$ cat config.mk
export PLATFORM = ihp-sg13g2
export DESIGN_NAME = gated_sr_bank
export DESIGN_NICKNAME = d
export VERILOG_FILES = /design/src/rtl/gated_sr_bank.sv
export SDC_FILE = /design/constraint.sdc
export NUM_CORES = 1
export LEC_CHECK = 0
export ABC_AREA = 1
export BUFFER_PORTS_ARGS = -buffer_cell sg13g2_buf_2
export CAP_MARGIN = 20
export CORE_UTILIZATION = 52
export DETAILED_ROUTE_END_ITERATION = 7
export PLACE_DENSITY_LB_ADDON = 0.2
export SLEW_MARGIN = 20
export SYNTH_ARGS = -nofsm -noshare
export SYNTH_HDL_FRONTEND = slang
export SYNTH_SLANG_ARGS = --single-unit
$ cat constraint.sdc
create_clock -name clk -period 2 [get_ports clk]
set_clock_uncertainty 0.15 [all_clocks]
set_input_delay 0.5 -clock clk [delete_from_list [all_inputs] [get_ports clk]]
set_output_delay 0.5 -clock clk [all_outputs]
set_load 0.03 [all_outputs]
$ cat src/rtl/gated_sr_bank.sv
// Bank of WIDTH gated SR flip-flops with configurable S=R=1 resolution and sticky conflict flags.
// Define GATED_SR_CONFLICT_CNT_EN to build in the saturating conflict-cycle counter on err_cnt.
module gated_sr_bank #(
  parameter int unsigned WIDTH = 8,
  parameter int unsigned MODE  = 0,
  parameter int unsigned CNT_W = 8
) (
  input  logic             clk,
  input  logic             rst_n,
  input  logic             en,
  input  logic [WIDTH-1:0] s,
  input  logic [WIDTH-1:0] r,
  input  logic             err_clr,
  output logic [WIDTH-1:0] q,
  output logic [WIDTH-1:0] qbar,
  output logic [WIDTH-1:0] q_chg,
  output logic [WIDTH-1:0] err,
  output logic [CNT_W-1:0] err_cnt
);

  logic [WIDTH-1:0] q_q, q_d;
  logic [WIDTH-1:0] q_chg_q, q_chg_d;
  logic [WIDTH-1:0] err_q, err_d;
  logic [WIDTH-1:0] conflict;

  assign conflict = en ? (s & r) : '0;

  always_comb begin
    q_d = q_q;
    if (en) begin
      for (int i = 0; i < WIDTH; i++) begin
        unique case ({s[i], r[i]})
          2'b10: q_d[i] = 1'b1;
          2'b01: q_d[i] = 1'b0;
          2'b11: begin
            // Out-of-range MODE values fall back to hold.
            case (MODE)
              32'd1:   q_d[i] = 1'b1;
              32'd2:   q_d[i] = 1'b0;
              32'd3:   q_d[i] = ~q_q[i];
              default: q_d[i] = q_q[i];
            endcase
          end
          default: q_d[i] = q_q[i];
        endcase
      end
    end
  end

  assign q_chg_d = q_d ^ q_q;
  // A new conflict in the clearing cycle re-sets the flag.
  assign err_d   = (err_clr ? '0 : err_q) | conflict;

  always_ff @(posedge clk or negedge rst_n) begin
    if (!rst_n) begin
      q_q     <= '0;
      q_chg_q <= '0;
      err_q   <= '0;
    end else begin
      q_q     <= q_d;
      q_chg_q <= q_chg_d;
      err_q   <= err_d;
    end
  end

  assign q     = q_q;
  assign qbar  = ~q_q;
  assign q_chg = q_chg_q;
  assign err   = err_q;

`ifdef GATED_SR_CONFLICT_CNT_EN
  localparam logic [CNT_W-1:0] CntMax = '1;
  localparam logic [CNT_W-1:0] CntOne = {{(CNT_W-1){1'b0}}, 1'b1};

  logic [CNT_W-1:0] cnt_q, cnt_d;
  logic             any_conflict;

  assign any_conflict = |conflict;

  always_comb begin
    cnt_d = cnt_q;
    if (err_clr) begin
      cnt_d = any_conflict ? CntOne : '0;
    end else if (any_conflict && (cnt_q != CntMax)) begin
      cnt_d = cnt_q + CntOne;
    end
  end

  always_ff @(posedge clk or negedge rst_n) begin
    if (!rst_n) begin
      cnt_q <= '0;
    end else begin
      cnt_q <= cnt_d;
    end
  end

  assign err_cnt = cnt_q;
`else
  assign err_cnt = '0;
`endif

endmodule
## Yosys cells after proc, flatten, opt, wreduce, memory -nomap -nowiden

Index checks and enable logic that the tools add are counted.

- Memory bits (read-only): 0
- RAM bits: 0
- Register bits after elaboration: 24
- Input port bits: 20
- Memories: 0
- Latch bits: 0

- Multiply operators: 0
- Shifts and indexed selects: 0
- Eq/ne operators: 16
- Divide/modulo/power cells: 0
- Add/sub/neg operators: 0
- Bitwise operators: 4
- Muxes and demuxes: 11
- Reduce and logical (&&, ||, !) cells: 0
- Magnitude comparators: 0

Operator list:

| kind | number |
|---|---|
| $mux 8 | 3 |
| $eq 2x1->1 const B | 8 |
| $eq 2x2->1 const B | 8 |
| $pmux 1 s2 | 8 |
| $and 8x8->8 | 1 |
| $not 8->8 | 1 |
| $or 8x8->8 | 1 |
| $xor 8x8->8 | 1 |

## Longest topological paths before layout

Gate-level depths: netlist (run 1).

- Depth after elaboration: 4
- Gate-level depth with buffers: 6
- Depth with buffers taken out: 5

## Worst setup path after synthesis (run 1)

No wires, ideal clock.

- Kind: register -> output
- From: register q_q[1], in the netlist q[1]
- To: output qbar[1]
- Slack: 0.910 ns
- Data arrival time: 0.440 ns
- Buffers on the path: 0
- Stages on the path, launching flop included: 2
- Cell sequence: dfrbpq_1 > inv_1

- Longest elaborated chain between the ends: 1

RTL lines:

| element | line | text |
|---|---|---|
| start, declared | 21 | `logic [WIDTH-1:0] q_q, q_d;` |
| start signal, assigned | 60 | `q_q <= q_d;` |
| $not 8->8 | 67 | `assign qbar = ~q_q;` |
| end, declared | 15 | `output logic [WIDTH-1:0] qbar,` |

Every way passes these cells.

## Final worst setup path (run 1)

- From: input en
- To: register q_q[5], in the netlist q[5]

- Longest elaborated chain between the ends: 1

RTL lines:

| element | line | text |
|---|---|---|
| start, declared | 10 | `input logic en,` |
| $mux 8 | 30 | `if (en) begin` |
| named net q_d[5] | 21 |  |

The timed path passes the listed nets, and every way through them passes these cells.

==> flow_summary.ini, run 1 <==
[layout]
syn2layout_area_growth_pct = 18.1
diodes = 0
drive_above_1_share_pct = 27.1
fillerInstances = 227
final_common_cell = buf_2
seq_area_mm2 = 0.00118
multi_input_area_um2 = 733
layout.nets = 240
layout_common_cells = buf_2, nand2_1, inv_1
finalNonFillerCells = 218

[clocking]
post-cts-setup-buffers = 0
clock_latency_ps = 190
tritoncts = done
cts_resized = 0
cts.clk_slew.worst_paths_ps = 60
cts_hold_buf = 0
cts_buffers = 5
clk_root_buffer_cell = buf_2
clockBufferDepth = 2
htree_levels = 2
cts_num_sinks = 24

[synth]
synth_cell_types = 13
synth_top_area_share_pct = 50.5
syn_inst = 159
avgSynthCellArea_um2 = 14.6
synth_area_leaders = dfrbpq_1, nand2_1, inv_1
yosys.area.top_type = dfrbpq_1
syn_area_mm2 = 0.00233
ys_warn_count = 1
synth_seq_cells = 24
ys_seq_area_share_pct = 50.5

[floorplan]
core_area_mm2 = 0.00426
die_y_um = 102
initial_utilization_pct = 54.7
row_count = 17
die_area_mm2 = 0.0104
well_tap_count = 0
die_w_um = 102
ios = 60

[timing]
fanout_violations = 0
hold_violations = 0
worstMarginPinSlew_ps = 219
setup_viol = 0
fin_crit_sh_pct = 64.3
tns_ps = 0
slew_headroom_pct = 91.3
drv_slew = 0
rsz0062_at_grt = no
max_freq_mhz = 777
period_needed_ps = 1290

[critical_path]
crit_fanout = 8
worstSetupStartpointType = input port
crit_required_ps = 1930
endpoint_kind = register
slowest_delay_ps = 190
crit_arrival_ps = 1220
cpMostUsedCell = nand2_1
crit_chain = buf_2, buf_1, buf_1, nand2_1, nand2_1, nand2_1, nand2_1
path_class = input port to register
cp_slowest_cell = buf_1

[worst_hold_path]
hold_class = register to register

[detailed_routing]
initialDrtViolationCount = 49
drt-pass1-iter-count = 4
drc_errors = 0
postRouteAntennaNets = 0
wl_metal4_um = 138
via_per_inst = 5.30
route.vias.total = 1156
wl_um = 4820
wl_per_cell_um = 22.1
wl_metal3_um = 2020
wl_metal2_um = 2630

[power]
p_leak_nw = 108
pwr_density_cell_mw_per_mm2 = 383
ir_worst_vdd_uv = 6050
p_total_mw = 1.05

[placed_design]
gp_congestion = 0.542
dp_hpwl_um = 3940
port_buffers = 51
dp.cells = 213

[global_route]
antenna_found_initial = 0
grt_usage_pct = 6.46
grt_pass1_wl_um = 7340
grt_pass1_vias = 1148
grt_max_degree = 9
overflow = 0

[job]
max_cap_violations = 0

[status]
status = finished, final reports clean
[layout make-up]
| cell class | count | area share, % |
|---|---|---|
| Inverter | 33 | 7.59 |
| Tie cell | 8 | 2.11 |
| Clock buffer | 5 | 1.65 |
| Timing Repair Buffer | 60 | 19.2 |
| Sequential cell | 24 | 42.8 |
| Multi-Input combinational cell | 88 | 26.7 |
[Yosys cell counts]
master,instances
nand2_1,40
buf_16,2
nor2_1,6
tielo,1
inv_16,1
inv_1,32
nor2_2,2
nand4_1,8
buf_8,2
nand3_1,16
o21ai_1,16
dfrbpq_1,24
buf_1,9
[kinds of logic (layout without fill, tap and decap cells)]
kind of cell,count (synthesis),in the layout,synth area share [%]
AOI/OAI and AO/OA,16,16,6.24
buffers and inverters,46,98,17.7
DFF,24,24,50.5
other,1,8,0.312
and+or+nand+nor,72,72,25.3
[metal layers]
metal	global-route usage, %	part of all wire [%]
Metal4	0	2.9
Metal5	0	0.64
Metal3	9.63	42
Metal2	17.3	55
[path summary, 6_finish.rpt]
path	start	to	slack [ps]	depth (start not counted)
setup / recovery	en	q[5]	710	7
hold / removal	err[2]	err[2]	150	2
setup reg to reg	q[0]	q_chg[0]	1290	3
hold reg to reg	err[2]	err[2]	150	2
max in group asynchronous	rst_n	err[1]	930	3
min in group asynchronous	rst_n	q[6]	380	1
[through the flow]
stage	setup slack, ps	util, %	instance area, µm²	hold WS, ps
after floorplan	910	-	2380	209
after CTS	709	64.6	2750	152
after global placement	565	63.5	2700	130
after detailed placement	524	63.5	2700	130
after global routing	641	64.6	2750	160
final	713	64.6	2750	148
[report_power, final]
group	total [mW]	internal (mW)	switching, mW
Clock	0.143	0.0501	0.0929
Combinational	0.208	0.0657	0.142
Sequential	0.703	0.685	0.0177
[worst max-delay path, delay by kind of cell]
family | cells | cell delay, ps
AND/OR/NAND/NOR | 4 | 210
buffers and inverters | 3 | 510
[sequential cells by signal, indices dropped and copies added (netlist names)]
register / cells
q_chg: 8
q: 8
err: 8
(Power assumes the default switching activity.)
==> run 2, diff against run 1 <==
Settings changed: ABC_AREA 1 to 0, CORE_UTILIZATION 52 to 43.
Clock period 2 ns to 1.1 ns, I/O delays scaled along.
==> run 2 against run 1 <==
  * Power up 89%
  * Die area increased by 7.5%
  * Register-to-register slack lost 900 ps
  * Non-clock buffer count decreased by 2
  * Wire length fell by 4.8%
  * Critical path depth down 5
  * Largest power group unchanged
  * Global-route usage shrank 0.55 points
  * First-iteration DRC count up 55%
==> flow_summary.ini, run 2 <==
[critical_path]
crit_fanout = 5
endpoint_kind = output port
cp_slowest_cell = dfrbpq_1
worstSetupStartpointType = register
path_class = register to output port
crit_family = flip-flops
crit_arrival_ps = 610
crit_chain = inv_1, buf_2
cp_num_buf_inv = 2
slowest_delay_ps = 240
crit_required_ps = 670

[synth]
synth_cell_types = 18
synth_area_leaders = dfrbpq_1, a21oi_1, nand3_1
ys.flop_type = dfrbpq_1
ys_warn_count = 1
synthTopCellsByCount = dfrbpq_1, inv_1, a21oi_1, nand3_1, o21ai_1
yosys.area.top_type = dfrbpq_1
synth_most_common_cell = dfrbpq_1
ys_seq_area_share_pct = 54.8
synth_seq_cells = 24
syn_inst = 131
synth_top_area_share_pct = 54.8
avgSynthCellArea_um2 = 16.4
syn_area_mm2 = 0.00215

[timing]
rsz0062_at_grt = no
drv_slew = 0
tns_ps = 0
fin_crit_sh_pct = 94.5
slew_headroom_pct = 95.0
hold_violations = 0
period_needed_ps = 1040
setup_viol = 0
max_freq_mhz = 962
worstMarginPinSlew_ps = 126
layout_setup_ws_ps = 61.0
fanout_violations = 0

[floorplan]
die_y_um = 106
initial_utilization_pct = 45.0
ios = 60
die_area_mm2 = 0.0112
well_tap_count = 0
die_w_um = 106
core_area_mm2 = 0.00477
row_count = 18

[detailed_routing]
initialDrtViolationCount = 76
route.vias.total = 1037
wl_um = 4580
drc_errors = 0
wl_metal3_um = 2100
wl_metal4_um = 49
postRouteAntennaNets = 0
via_per_inst = 5.46
drt-pass1-iter-count = 4
wl_metal2_um = 2430
wl_per_cell_um = 24.1

[power]
pwr-share-clk_pct = 17.4
p_comb_share_pct = 17.6
p_sw_share_pct = 22.6
power.share.sequential_pct = 65.0
p_leak_nw = 143
p_total_mw = 1.99
ir_worst_vdd_uv = 4030
power.switching_uw = 450
internal-power_mw = 1.54
pwr_density_cell_mw_per_mm2 = 751

[placed_design]
dp.cells = 185
postPlaceCellArea_mm2 = 0.00258
place_ws_ps = 129
gp_congestion = 0.533
port_buffers = 51
dp_hpwl_um = 3720

[layout]
layout.nets = 212
diodes = 0
fillerInstances = 284
seq_area_mm2 = 0.00118
final_common_cell = buf_2
finalNonFillerCells = 190
multi_input_area_um2 = 697
drive_above_1_share_pct = 37.4
layout_common_cells = buf_2, dfrbpq_1, inv_1
post-route-cell-area_mm2 = 0.00265
syn2layout_area_growth_pct = 23.7

[clocking]
cts_resized = 0
cts_num_sinks = 24
cts.clk_slew.worst_paths_ps = 40
htree_levels = 2
clockBufferDepth = 2
clk_root_buffer_cell = buf_4
clock_latency_ps = 190
cts_buffers = 5
tritoncts = done
post-cts-setup-buffers = 0
cts_hold_buf = 0

[status]
status = finished, final reports clean

[global_route]
grt_pass1_wl_um = 6910
antenna_found_initial = 0
overflow = 0
grt_usage_pct = 5.91
grt_max_degree = 9
grt_pass1_vias = 1079

[worst_hold_path]
hold_class = input port to register

[job]
max_cap_violations = 0
[run 2: cell types whose count changed after synthesis, moves of 2 or more]
cell      delta
inv_1       -10
nand3_1      -2
a21oi_1     +14
o21ai_1      -4
nand3b_1     +6
nand4_1      -8
nand2_2      +4
nor2b_1      +2
nor2_2       -2
nand2_1     -38
a21oi_2      +6
a22oi_1      +2
nor2_1       +4
[run 2: cells by family (layout without fill, tap and decap cells)]
family	after synthesis	in the layout	share of synthesized area [%]
other	1	8	0.338
buffers and inverters	34	86	12.4
AO/OA/AOI/OAI	34	34	16.1
flip-flops	24	24	54.8
AND/OR/NAND/NOR	38	38	16.4
[run 2: layout make-up]
cell class / instances / share of cell area [%]
Sequential cell: 24 / 44.3
Inverter: 23 / 4.92
Tie cell: 8 / 2.19
Clock buffer: 5 / 2.73
Multi-Input combinational cell: 72 / 26.2
Timing Repair Buffer: 58 / 19.6
[run 2: stage by stage]
stage / hold WS [ps] / utilization (%)
after floorplan: 206 / -
after global placement: 129 / 54.1
after detailed placement: 137 / 54.1
after CTS: 88.6 / 55.7
after global routing: 88.0 / 55.7
final: 94.8 / 55.7
[run 2: power groups by stage]
stage	Clock, mW	Combinational (mW)	Sequential (mW)
CTS	0.353	0.351	1.30
global placement	0	0.343	1.31
global route	0.386	0.379	1.30
floorplan	0	0.144	1.37
detailed placement	0	0.350	1.31
finish	0.347	0.350	1.30
[run 2: worst paths after layout]
check                       start        to  slack (ps)  depth (start not counted)
max in group asynchronous   rst_n    err[4]         410                          2
setup reg to reg             q[2]  q_chg[2]         390                          3
hold reg to reg            err[0]    err[0]         150                          2
min in group asynchronous   rst_n  q_chg[7]         180                          1
setup / recovery             q[2]   qbar[2]          60                          2
hold / removal               r[4]      q[4]          90                          2
[run 2: worst reg2reg max path, stage by stage (launching register included)]
cell	delay (ps)
dfrbpq_1	220
inv_1	60
nand3_1	80
a21oi_1	80
[run 2: per-layer routing]
layer   up-vias  global-route usage, %  share of wire (%)
Metal1      554                      -                  -
Metal4        0                      0                1.1
Metal3       11                   9.30                 46
Metal2      472                   15.1                 53
Metal5        -                      0                  0
